File: src/rtl/mccoy_pkg.sv
// Shared types and constants for the McCoy fetch sequencer.
//   state_e : top-level sequencer state (idle, core reset phase, running)
//   phase_e : the four clk-long phases of one core cycle
//   IO_*    : bit positions of the fields packed onto core_io_in
package mccoy_pkg;

  localparam int unsigned PROG_DEPTH = 16;
  localparam int unsigned PC_W       = 4;
  localparam int unsigned INSTR_W    = 6;
  localparam int unsigned RST_CYCLES = 2;
  localparam int unsigned RST_CNT_W  = $clog2(RST_CYCLES + 1);

  localparam int unsigned IO_CLK_BIT   = 0;
  localparam int unsigned IO_RST_BIT   = 1;
  localparam int unsigned IO_INSTR_LSB = 2;

  typedef enum logic [1:0] {StIdle, StRst, StRun} state_e;

  // Core clock is low in PhL0/PhL1 and high in PhH0/PhH1.
  typedef enum logic [1:0] {PhL0, PhL1, PhH0, PhH1} phase_e;

endpackage

File: src/rtl/mccoy_prog_mem.sv
// 16 x 6-bit program store: synchronous write, asynchronous read.
//   clk   : system clock
//   we    : write enable (already qualified by the caller)
//   waddr : write address
//   wdata : instruction word to store
//   raddr : read address
//   rdata : instruction at raddr (combinational)
module mccoy_prog_mem
  import mccoy_pkg::*;
(
  input  logic               clk,
  input  logic               we,
  input  logic [PC_W-1:0]    waddr,
  input  logic [INSTR_W-1:0] wdata,
  input  logic [PC_W-1:0]    raddr,
  output logic [INSTR_W-1:0] rdata
);

  logic [INSTR_W-1:0] mem [PROG_DEPTH];

  always_ff @(posedge clk) begin
    if (we) begin
      mem[waddr] <= wdata;
    end
  end

  assign rdata = mem[raddr];

endmodule

File: src/rtl/mccoy_fetch_ctrl.sv
// Instruction-fetch sequencer for the McCoy core. Generates the core clock and
// reset, samples the core's multiplexed output bus and feeds instructions back.
//   clk, reset   : system clock, synchronous active-high reset
//   prog_we/addr/data : program store write port (IDLE only)
//   start, abort : run control; run_cycles is the core-cycle budget (0 = unlimited)
//   core_io_in   : {instr[5:0], core_reset, core_clk} driven to the core
//   core_io_out  : core bus, PC while core_clk=1, x8 while core_clk=0
//   busy, done, fault : run status; pc_q, x8_q : last sampled core values
module mccoy_fetch_ctrl
  import mccoy_pkg::*;
(
  input  logic               clk,
  input  logic               reset,
  input  logic               prog_we,
  input  logic [PC_W-1:0]    prog_addr,
  input  logic [INSTR_W-1:0] prog_data,
  input  logic               start,
  input  logic               abort,
  input  logic [7:0]         run_cycles,
  output logic [7:0]         core_io_in,
  input  logic [7:0]         core_io_out,
  output logic               busy,
  output logic               done,
  output logic               fault,
  output logic [7:0]         pc_q,
  output logic [7:0]         x8_q
);

  state_e               state_q;
  phase_e               phase_q;
  logic [RST_CNT_W-1:0] rst_cnt_q;
  logic [7:0]           budget_q;
  logic                 unlimited_q;
  logic [INSTR_W-1:0]   instr_q;
  logic                 core_rst_q;
  logic                 core_clk_q;
  logic                 busy_q;
  logic                 done_q;
  logic                 fault_q;
  logic [7:0]           pc_sample_q;
  logic [7:0]           x8_sample_q;

  logic [INSTR_W-1:0]   mem_rdata;
  logic                 pc_fault;
  logic                 budget_end;
  logic                 core_clk_next;

  mccoy_prog_mem u_prog_mem (
    .clk   (clk),
    .we    (prog_we && (state_q == StIdle)),
    .waddr (prog_addr),
    .wdata (prog_data),
    .raddr (pc_sample_q[PC_W-1:0]),
    .rdata (mem_rdata)
  );

  // Only meaningful at PhH1 of a run, where core_io_out carries the PC.
  assign pc_fault      = (core_io_out[7:PC_W] != '0);
  assign budget_end    = !unlimited_q && (budget_q == 8'd1);
  // Core clock is high in the phase after PhL1 and after PhH0.
  assign core_clk_next = (phase_q == PhL1) || (phase_q == PhH0);

  always_ff @(posedge clk) begin
    if (reset) begin
      state_q     <= StIdle;
      phase_q     <= PhL0;
      rst_cnt_q   <= '0;
      budget_q    <= '0;
      unlimited_q <= 1'b0;
      instr_q     <= '0;
      core_rst_q  <= 1'b0;
      core_clk_q  <= 1'b0;
      busy_q      <= 1'b0;
      done_q      <= 1'b0;
      fault_q     <= 1'b0;
      pc_sample_q <= '0;
      x8_sample_q <= '0;
    end else begin
      done_q <= 1'b0;
      if (abort) begin
        state_q    <= StIdle;
        phase_q    <= PhL0;
        instr_q    <= '0;
        core_rst_q <= 1'b0;
        core_clk_q <= 1'b0;
        busy_q     <= 1'b0;
      end else begin
        unique case (state_q)
          StIdle: begin
            if (start) begin
              state_q     <= StRst;
              phase_q     <= PhL0;
              rst_cnt_q   <= '0;
              budget_q    <= run_cycles;
              unlimited_q <= (run_cycles == 8'd0);
              fault_q     <= 1'b0;
              pc_sample_q <= '0;
              busy_q      <= 1'b1;
              core_rst_q  <= 1'b1;
              core_clk_q  <= 1'b0;
              instr_q     <= '0;
            end
          end
          StRst: begin
            phase_q    <= phase_e'(phase_q + 2'd1);
            core_clk_q <= core_clk_next;
            if (phase_q == PhH1) begin
              rst_cnt_q <= rst_cnt_q + RST_CNT_W'(1);
              if (rst_cnt_q == RST_CNT_W'(RST_CYCLES - 1)) begin
                state_q    <= StRun;
                core_rst_q <= 1'b0;
              end
            end
          end
          StRun: begin
            phase_q    <= phase_e'(phase_q + 2'd1);
            core_clk_q <= core_clk_next;
            unique case (phase_q)
              PhL0: instr_q     <= mem_rdata;
              PhL1: x8_sample_q <= core_io_out;
              PhH0: ;
              PhH1: begin
                pc_sample_q <= core_io_out;
                if (!unlimited_q) begin
                  budget_q <= budget_q - 8'd1;
                end
                if (pc_fault) begin
                  fault_q <= 1'b1;
                end
                if (pc_fault || budget_end) begin
                  state_q    <= StIdle;
                  phase_q    <= PhL0;
                  done_q     <= 1'b1;
                  busy_q     <= 1'b0;
                  core_clk_q <= 1'b0;
                  instr_q    <= '0;
                end
              end
            endcase
          end
          default: state_q <= StIdle;
        endcase
      end
    end
  end

  assign core_io_in = {instr_q, core_rst_q, core_clk_q};
  assign busy       = busy_q;
  assign done       = done_q;
  assign fault      = fault_q;
  assign pc_q       = pc_sample_q;
  assign x8_q       = x8_sample_q;

endmodule

File: config.mk
export PLATFORM = ihp-sg13g2
export DESIGN_NAME = mccoy_fetch_ctrl
export DESIGN_NICKNAME = d
export VERILOG_FILES = /design/src/rtl/mccoy_pkg.sv /design/src/rtl/mccoy_prog_mem.sv /design/src/rtl/mccoy_fetch_ctrl.sv
export SDC_FILE = /design/constraint.sdc
export NUM_CORES = 1
export LEC_CHECK = 0
export ABC_AREA = 1
export BUFFER_PORTS_ARGS = -buffer_cell sg13g2_buf_2
export CORE_MARGIN = 24
export CORE_UTILIZATION = 34
export CTS_BUF_LIST = sg13g2_buf_8 sg13g2_buf_16
export CTS_CLUSTER_SIZE = 4
export DETAILED_ROUTE_END_ITERATION = 6
export GPL_TIMING_DRIVEN = 1
export PLACE_DENSITY = 0.48
export SYNTH_ARGS = -nofsm -noshare
export SYNTH_HDL_FRONTEND = slang
export SYNTH_SLANG_ARGS = --single-unit
export TNS_END_PERCENT = 10
File: constraint.sdc
create_clock -name clk -period 1.7 [get_ports clk]
set_clock_uncertainty 0.1 [all_clocks]
set_input_delay 0.085 -clock clk [delete_from_list [all_inputs] [get_ports clk]]
set_output_delay 0.085 -clock clk [all_outputs]
set_load 0.05 [all_outputs]
==> results.yml, run 1 <==
outcome:
  status: "finished with violations"
  violations: "max-fanout violations"
drt:
  drt-pass1-iter-count: 4
  wl_per_cell_microns: 23.33
  drt-total-wl_mm: 27.71
  ant_nets: 0
  drt_iter0_markers: 259
  metal2_length_mm: 15.23
  routed-wl-metal4_microns: 322
  vias: 6248
  wl_metal3_mm: 12.16
  drcViolationCount: 0
  drt-vias-per-instance: 5.259
timing:
  slew_headroom_pct: 87.36
  maxSlewViolCount: 0
  max_freq_ghz: 0.6579
  finalWorstSetupSlack_ps: 180.0
  tns_ps: 0
  setup_viol: 0
  fin_crit_sh_pct: 89.41
  period_minus_slack_ps: 1520
  worst_pin_slew_ps: 316.9
  drv_fanout: 1
  rsz0062_at_grt: "false"
  final_hold_viol_count: 0
floorplanning:
  die_h_microns: 241.8
  fp.coreArea_sq_um: 36560
  taps: 0
  start_util_pct: 34.94
  num_rows: 50
  dieArea_sq_um: 58490
  dieWidth_microns: 241.8
  pin_count: 58
worst_setup_path:
  worst_setup_path_end_kind: "flop"
  worstPathRequired_ps: 1850
  timing.rr.start: "phase_q[0]"
  crit_slowest_cell: "dlygate4sd3_1"
  cp_top_family: "simple AND/OR/NAND/NOR gates"
  slowest_delay_ps: 370
  rr_worst_depth: 8
  worstPathCellList: "nand2_1 -> o21ai_1 -> nand2_1 -> nor2_1 -> o21ai_1 -> nand2_1 -> a21oi_1 -> dlygate4sd3_1"
  cp.arrival_ps: 1670
  startpoint_type: "flop"
  crit_top_cell: "nand2_1"
  critPathMaxFanout: 6
  rr_endpoint: "rst_cnt_q[1]"
  path_buf_inv: 1
  r2r_setup_slack_ps: 180
  path_class: "reg2reg"
hold_path:
  worstHoldEndpoint: "u_prog_mem.mem[5][2]"
  hp-start: "prog_data[2]"
  holdPathStages: 4
  hold_class: "in2reg"
global_routing:
  antenna_found_initial: 0
  grt_remaining_overflow: 0
  grt_pass1_wl_mm: 42.91
  gr-usage-all-layers_pct: 6.481
  grt_pass1_vias: 6458
  grt_max_degree: 17
clock_tree:
  cts_root_buf: "buf_8"
  clock_latency_ps: 370
  cts_buffer_depth: 3
  cts_tree: "done"
  post_cts_resized: 0
  htree_levels: 5
  clkSinkCount: 141
  cts_buffers: 49
  path_clk_slew_ps: 30
run:
  max_cap_viol_count: 0
final_layout:
  final_nets: 1208
  antennaDiodeCount: 0
  fillers: 2284
  area_delta_synth_final_pct: 29.61
  drive_above_1_share_pct: 10.61
power:
  switching_share_pct: 17.99
  power.density_nw_per_um2: 613.3
  irDropWorstVdd_mv: 11.56
  p_int_mw: 8.327
  p_comb_share_pct: 7.7
  netSwitchingPower_mw: 1.827
  power.leakage_nw: 1326
  clkPwrFrac_pct: 39.9
  seqPwrFrac_pct: 52.5
  power_mw: 10.15
placed_design:
  portBuffers: 57
  place_ws_ps: 205.7
  hpwlAfterDp_mm: 21.55
  routabilityCongestion: 0.4990
yosys:
  synthTopCellsByArea: "dfrbpq_1 54%, nand2_1 12%, o21ai_1 8.7%, nand3_1 4.6%, inv_1 4.3%"
  synthesis.area_sq_um: 12780
  synth_cells: 872
  synth_top_flop_cell: "dfrbpq_1"
  synth_top_area_share_pct: 54.07
  avgSynthCellArea_sq_um: 14.65
  ys_ff_latch: 141
  synth_top_area_cell: "dfrbpq_1"
  synth_warnings: 1
  synth_seq_area_share_pct: 54.07
  yosysUniqueCellTypes: 28
==> worst max path at each step <==
| stage | cells after the start | slack [ps] | from | endpoint |
|---|---|---|---|---|
| 5_1_grt | 8 | 30 | phase_q[1] | rst_cnt_q[1] |
| 6_report | 8 | 180 | phase_q[0] | rst_cnt_q[1] |
| 2_1_floorplan | 12 | 510 | state_q[1] | budget_q[6] |
| 3_3_place_gp | 7 | 210 | state_q[0] | u_prog_mem.mem[5][0] |
| 4_1_cts | 7 | 190 | state_q[0] | u_prog_mem.mem[5][0] |
| 3_5_place_dp | 7 | 210 | state_q[0] | u_prog_mem.mem[5][0] |
==> flip-flops by register name, indices dropped and copies added, names as in the netlist, named ones only <==
name and cells:
unlimited_q 1, state_q 2, budget_q 8, fault 1
instr_q 6, pc_q 8, phase_q 2, done 1
u_prog_mem.mem 96, core_rst_q 1, rst_cnt_q 2, busy 1
x8_q 8
==> area by class of cell <==
| class | count | area, sq um | area share [%] |
|---|---|---|---|
| Clock inverter | 13 | 70.76 | 0.4274 |
| Timing Repair Buffer | 166 | 1637 | 9.884 |
| Inverter | 104 | 587.9 | 3.550 |
| Sequential cell | 141 | 6907 | 41.72 |
| Clock buffer | 49 | 1504 | 9.084 |
| Multi-Input combinational cell | 574 | 4828 | 29.16 |
| Tie cell | 141 | 1023 | 6.180 |
==> synth_stat cells (3+ instances only) <==
library cell / n
a22oi_1: 10
inv_1: 100
nand2_2: 4
nand2_1: 214
nand3_1: 65
o21ai_1: 123
buf_2: 20
nor2b_1: 11
nor4_1: 4
nand2b_1: 34
buf_1: 29
nand3b_1: 6
nand4_1: 3
nor2_1: 40
nor3_1: 6
a21oi_1: 47
dfrbpq_1: 141
==> repair_timing <==
item                      in CTS  in global routing
hold endpoints to repair      70                  0
setup buffers                  0                  0
hold buffers                  32                  0
==> per-stage QoR <==
stage	util, %	hold WS (ps)	instance area, sq um	cells
after global placement	39.55	175.0	14460	1094
after detailed placement	39.55	172.5	14460	1094
after global routing	45.29	109.7	16560	1188
final	45.29	67.96	16560	1188
after CTS	45.29	70.48	16560	1188
after floorplan	-	113.4	13790	1012
==> cell families (layout without fill, tap and decap cells) <==
logic type	Yosys count	after routing	share of synthesized area, %
and+or+nand+nor	391	391	24.54
AOI/OAI and AO/OA	181	181	13.02
buffers and inverters	156	332	8.081
DFF	141	141	54.07
xor gates and xnor gates	2	2	0.2272
other	1	141	0.05681
==> worst reg2reg max path, stage by stage, from the launching register on <==
cell	delay (ps)
dfrbpq_1	250
nand2_1	140
o21ai_1	140
nand2_1	70
nor2_1	130
o21ai_1	90
nand2_1	50
a21oi_1	50
dlygate4sd3_1	370
==> per-layer routing <==
layer   track usage, %  vias up  part of all wire [%]
Metal3           10.47       63                    44
Metal2           16.02     2800                    55
Metal5               0        -                     0
Metal1               -     3385                     -
Metal4               0        0                   1.2
==> power by group through the flow <==
stage,clock network (mW),logic (mW),registers [mW]
floorplan,0,0.561,5.31
global route,4.28,0.897,5.37
finish,4.05,0.779,5.33
detailed placement,0,0.732,5.37
CTS,4.12,0.780,5.33
global placement,0,0.729,5.37
==> cells in the final DEF, fill, tap and decap left out, drive strengths merged <==
cell | synthesis | routed
nand2b | 34 | 34
a21oi | 47 | 47
nor4 | 4 | 4
nand3 | 65 | 65
o21ai | 123 | 123
nand4 | 3 | 3
nand3b | 6 | 6
dlygate4sd3 | 0 | 32
xnor2 | 2 | 2
a21o | 1 | 1
tiehi | 1 | 141
buf | 52 | 183
nand2 | 218 | 218
nor2 | 42 | 42
and3 | 1 | 1
nor2b | 11 | 11
a22oi | 10 | 10
and2 | 1 | 1
inv | 104 | 117
dfrbpq | 141 | 141
nor3 | 6 | 6
Note: power is estimated with default switching activity, not from simulation.
==> run 2, diff against run 1 <==
--- a/config.mk
+++ b/config.mk
@@ -9,9 +9,10 @@
 export BUFFER_PORTS_ARGS = -buffer_cell sg13g2_buf_2
 export CORE_MARGIN = 24
 export CORE_UTILIZATION = 34
-export CTS_BUF_LIST = sg13g2_buf_8 sg13g2_buf_16
+export CTS_BUF_LIST = sg13g2_buf_4
 export CTS_CLUSTER_SIZE = 4
 export DETAILED_ROUTE_END_ITERATION = 6
+export GPL_ROUTABILITY_DRIVEN = 0
 export GPL_TIMING_DRIVEN = 1
 export PLACE_DENSITY = 0.48
 export SYNTH_ARGS = -nofsm -noshare
==> results.yml, run 2 (synthesized netlist as in run 1, its figures left out) <==
drt:
  drt-vias-per-instance: 5.243
  drcViolationCount: 0
  ant_nets: 0
  drt-total-wl_mm: 27.73
  wl_per_cell_microns: 23.32
  drt_iter0_markers: 274
  vias: 6234
  drt-pass1-iter-count: 4
global_routing:
  gr-usage-all-layers_pct: 6.462
  grt_remaining_overflow: 0
  grt_max_degree: 17
  grt_pass1_wl_mm: 42.89
  antenna_found_initial: 0
  grt_pass1_vias: 6468
final_layout:
  largest_reg_flops: 96
  fillers: 2357
  mostFrequentLayoutCell: "nand2_1"
  drive_above_1_share_pct: 10.77
  area_delta_synth_final_pct: 23.59
  regMostFlops: "u_prog_mem.mem"
  final_nets: 1209
  antennaDiodeCount: 0
  layout_common_cells: "213 x nand2_1, 141 x dfrbpq_1, 141 x tiehi, 123 x o21ai_1, 113 x inv_1"
timing:
  final_hold_viol_count: 0
  worst_pin_slew_ps: 309.1
  rsz0062_at_grt: "false"
  period_minus_slack_ps: 1524
  drv_fanout: 1
  whs_ps: 47.20
  slew_headroom_pct: 87.67
  setup_viol: 0
  max_freq_ghz: 0.6562
  finalWorstSetupSlack_ps: 176.1
  tns_ps: 0
  maxSlewViolCount: 0
  fin_crit_sh_pct: 89.64
clock_tree:
  cts_tree: "done"
  cts_buffers: 49
  clkSinkCount: 141
  path_clk_slew_ps: 40
  htree_levels: 5
  cts_root_buf: "buf_4"
  cts_buffer_depth: 3
  clock_latency_ps: 390
worst_setup_path:
  critPathMaxFanout: 6
  startpoint_type: "flop"
  path_class: "reg2reg"
  cp.arrival_ps: 1690
  worstPathRequired_ps: 1870
  worst_setup_path_end_kind: "flop"
floorplanning:
  dieWidth_microns: 241.8
  num_rows: 50
  pin_count: 58
  start_util_pct: 34.94
  die_h_microns: 241.8
  dieArea_sq_um: 58490
  fp.coreArea_sq_um: 36560
  taps: 0
run:
  max_cap_viol_count: 0
power:
  power.leakage_nw: 1343
  irDropWorstVdd_mv: 7.223
  power.density_nw_per_um2: 512.1
  power_mw: 8.086
placed_design:
  hpwlAfterDp_mm: 21.55
  place_ws_ps: 205.7
  portBuffers: 57
outcome:
  status: "finished with violations"
  violations: "max-fanout violations"
hold_path:
  hold_class: "in2reg"
==> run 2: cell types whose count changed in the layout (fill, tap and decap cells not counted), sizes merged <==
cell / previous run / this run
dlygate4sd3: 32 / 33
==> run 2: power breakdown <==
group	switching, mW	internal [mW]	total (mW)
registers	0.162	5.15	5.31
logic	0.430	0.349	0.779
clock network	0.918	1.07	1.99
total	1.51	6.57	8.09
==> run 2: layer usage <==
layer	vias to the layer above	global-route usage, %	wire, microns
Metal3	57	10.41	12160
Metal1	3386	-	-
Metal5	-	0	0
Metal2	2791	16.01	15130
Metal4	0	0	438
==> run 2: cell type report <==
type                       count  area (sq um)  area share (%)
clock buffer                  49         711.2           4.505
clock inverter                13         70.76          0.4482
inverter                     104         587.9           3.723
multi-input combinational    574          4835           30.63
sequential                   141          6907           43.75
tie                          141          1023           6.481
timing repair buffer         167          1653           10.47
==> run 2: path summary, 6_finish.rpt <==
| path | from | to | slack [ps] | depth (start not counted) |
|---|---|---|---|---|
| max | phase_q[0] | rst_cnt_q[1] | 180 | 8 |
| min | prog_data[2] | u_prog_mem.mem[5][2] | 50 | 4 |
| max reg2reg | phase_q[0] | rst_cnt_q[1] | 180 | 8 |
| min reg2reg | x8_q[4] | x8_q[4] | 190 | 2 |
==> run 2: worst max-delay path, cell delays in order, from the launching register on <==
cell	delay (ps)
dfrbpq_1	260
nand2_1	140
o21ai_1	140
nand2_1	70
nor2_1	130
o21ai_1	90
nand2_1	50
a21oi_1	50
dlygate4sd3_1	370
==> run 2: through the flow <==
step                utilization, %  cells  area (sq um)
global route                 43.19   1189         15790
global placement             39.55   1094         14460
finish                       43.19   1189         15790
CTS                          43.17   1189         15780
floorplan                        -   1012         13790
detailed placement           39.55   1094         14460
==> run 2: what timing repair did <==
action                                  CTS  global route
endpoints found under the setup margin    0             1
setup buffers                             0             0
resized for setup                         0             2
hold buffers                             33             0
endpoints found under the hold margin    80             0
==> run 3, diff against run 2 <==
--- a/config.mk
+++ b/config.mk
@@ -5,7 +5,6 @@
 export SDC_FILE = /design/constraint.sdc
 export NUM_CORES = 1
 export LEC_CHECK = 0
-export ABC_AREA = 1
 export BUFFER_PORTS_ARGS = -buffer_cell sg13g2_buf_2
 export CORE_MARGIN = 24
 export CORE_UTILIZATION = 34
==> results.yml, run 3 <==
outcome:
  status: "finished with violations"
  violations: "max-fanout violations"
final_layout:
  drive_above_1_share_pct: 15.74
  regMostFlops: "u_prog_mem.mem"
  final_nets: 884
  layout_common_cells: "141 x dfrbpq_1, 141 x tiehi, 107 x mux2_1, 64 x buf_2, 50 x buf_4"
  area_delta_synth_final_pct: 23.55
  fin_util_pct: 43.07
  fillers: 2081
  seq_area_sq_um: 6907
  largest_reg_flops: 96
  multi_input_area_sq_um: 4875
  antennaDiodeCount: 0
global_routing:
  metal2_usage_pct: 13.39
  grt_remaining_overflow: 0
  grt.busiest_layer: "Metal2"
  grt_pass1_wl_mm: 37.35
  gr-usage-all-layers_pct: 5.755
  gr-usage-metal3_pct: 9.949
  globalRoutemetal4Util_pct: 0
  antenna_found_initial: 0
  grt_pass1_vias: 5333
  grt_max_degree: 17
yosys:
  synth_comb_area_leader: "multiplexers"
  synth_most_common_cell: "dfrbpq_1"
  yosysUniqueCellTypes: 35
  synth_top_flop_cell: "dfrbpq_1"
  synth_top_cells_by_count: "141 x dfrbpq_1, 107 x mux2_1, 33 x o21ai_1, 32 x nand2b_1, 29 x buf_1"
  synth_top_area_cell: "dfrbpq_1"
  synth_top_area_share_pct: 56.43
  synthSimpleGateAreaFrac_pct: 11.93
  synth_compound_area_share_pct: 7.433
  synthesis.area_sq_um: 12240
  synth_cells: 567
  ys_ff_latch: 141
  synth-xor-area-share_pct: 0.2372
  synth_seq_area_share_pct: 56.43
  synthTopCellsByArea: "dfrbpq_1 56%, mux2_1 16%, mux4_1 4.4%, o21ai_1 2.4%, nand2b_1 2.4%"
  synthMuxAreaShare_pct: 20.22
  avgSynthCellArea_sq_um: 21.59
  synth_warnings: 1
drt:
  drcViolationCount: 0
  drt-total-wl_mm: 24.62
  routed-wl-metal4_microns: 199
  drt_iter0_markers: 233
  drt-vias-per-instance: 5.736
  ant_nets: 0
  drt-pass1-iter-count: 4
  vias: 4956
  wl_metal3_mm: 11.63
  wl_per_cell_microns: 28.50
  metal2_length_mm: 12.79
clock_tree:
  clkSinkCount: 141
  clock_latency_ps: 390
  post_cts_resized: 0
  cts_root_buf: "buf_4"
  path_clk_slew_ps: 50
  cts_tree: "done"
  cts_buffers: 49
  htree_levels: 5
  cts_buffer_depth: 3
timing:
  worst_pin_slew_ps: 404.1
  tns_ps: 0
  drv_fanout: 1
  period_minus_slack_ps: 1605
  rsz0062_at_grt: "false"
  fin_crit_sh_pct: 94.39
  setup_viol: 0
  slew_headroom_pct: 83.88
  max_freq_ghz: 0.6232
  final_hold_viol_count: 0
  maxSlewViolCount: 0
floorplanning:
  dieArea_sq_um: 56530
  num_rows: 49
  die_h_microns: 237.8
  fp.coreArea_sq_um: 35120
  dieWidth_microns: 237.8
  start_util_pct: 34.86
  taps: 0
  pin_count: 58
hold_path:
  hold_class: "in2reg"
  hp-start: "prog_addr[1]"
  holdPathStages: 4
  worstHoldEndpoint: "u_prog_mem.mem[0][3]"
power:
  power.density_nw_per_um2: 537.7
  power.leakage_nw: 1331
  irDropWorstVdd_mv: 4.707
worst_setup_path:
  timing.rr.start: "state_q[1]"
  worst_setup_path_end_kind: "flop"
  critPathMaxFanout: 7
  worstPathRequired_ps: 1870
  r2r_setup_slack_ps: 100
  path_class: "reg2reg"
  rr_endpoint: "u_prog_mem.mem[0][4]"
  startpoint_type: "flop"
  rr_worst_depth: 7
  cp.arrival_ps: 1780
run:
  max_cap_viol_count: 0
placed_design:
  hpwlAfterDp_mm: 18.27
  portBuffers: 57
[run 3: changes by cell type after synthesis, moves of 25 or more]
cell / before / now
o21ai_1: 123 / 33
nand2_1: 214 / 26
a21oi_1: 47 / 22
nand3_1: 65 / 13
inv_1: 100 / 7
mux2_1: 0 / 107
[run 3: critical path, cell delays in order (launching register included)]
cell	delay, ps
dfrbpq_1	230
nor2_2	100
buf_8	100
nand2_2	60
nor3_2	140
nand2_2	210
mux2_1	170
dlygate4sd3_1	380
[run 3: how the worst max path moves through the flow]
stage,end,cells after the start,start,slack (ps)
detailed placement,u_prog_mem.mem[8][4],5,state_q[1],180
finish,u_prog_mem.mem[0][4],7,state_q[1],100
global route,u_prog_mem.mem[0][4],7,state_q[1],3
CTS,u_prog_mem.mem[0][4],6,state_q[1],20
global placement,u_prog_mem.mem[8][4],5,state_q[1],210
floorplan,u_prog_mem.mem[8][0],7,state_q[1],440
[run 3: final cells by class]
type / instances / share of cell area (%)
tie: 141 / 6.766
inverter: 7 / 0.2519
sequential: 141 / 45.67
multi-input combinational: 370 / 32.23
clock buffer: 49 / 4.703
clock inverter: 13 / 0.4679
timing repair buffer: 143 / 9.909
[run 3: cells by family after synthesis]
| family | count (synthesis) |
|---|---|
| multiplexers | 121 |
| flip-flops | 141 |
| XOR/XNOR | 2 |
| other | 1 |
| AO/OA/AOI/OAI | 90 |
| buffers and inverters | 55 |
| AND/OR/NAND/NOR | 157 |
[run 3: layer usage]
metal   up-vias  share of wire [%]
Metal5        -              0.028
Metal2     2299                 52
Metal4        3               0.81
Metal3       49                 47
Metal1     2605                  -
[run 3: where the power goes]
group / total [mW] / internal, mW / switching (mW)
Combinational: 0.763 / 0.482 / 0.281
Sequential: 5.40 / 5.21 / 0.191
Clock: 1.97 / 1.07 / 0.892
[run 3: through the flow]
step	hold slack, ps	instance area, sq um	setup slack [ps]	cells	total power [mW]
CTS	3.260	15080	21.96	861	8.179
global placement	167.8	13820	209.7	770	6.148
detailed placement	171.0	13820	175.8	770	6.163
finish	23.47	15120	95.36	864	8.133
global route	4.665	15120	3.127	864	8.459
floorplan	90.76	13260	439.7	707	5.951
[run 3: repair_timing]
| item | CTS | global route |
|---|---|---|
| hold buffers | 29 | 1 |
| endpoints found under the hold margin | 106 | 2 |
| setup endpoints to repair | 0 | 1 |
| setup buffers | 0 | 2 |
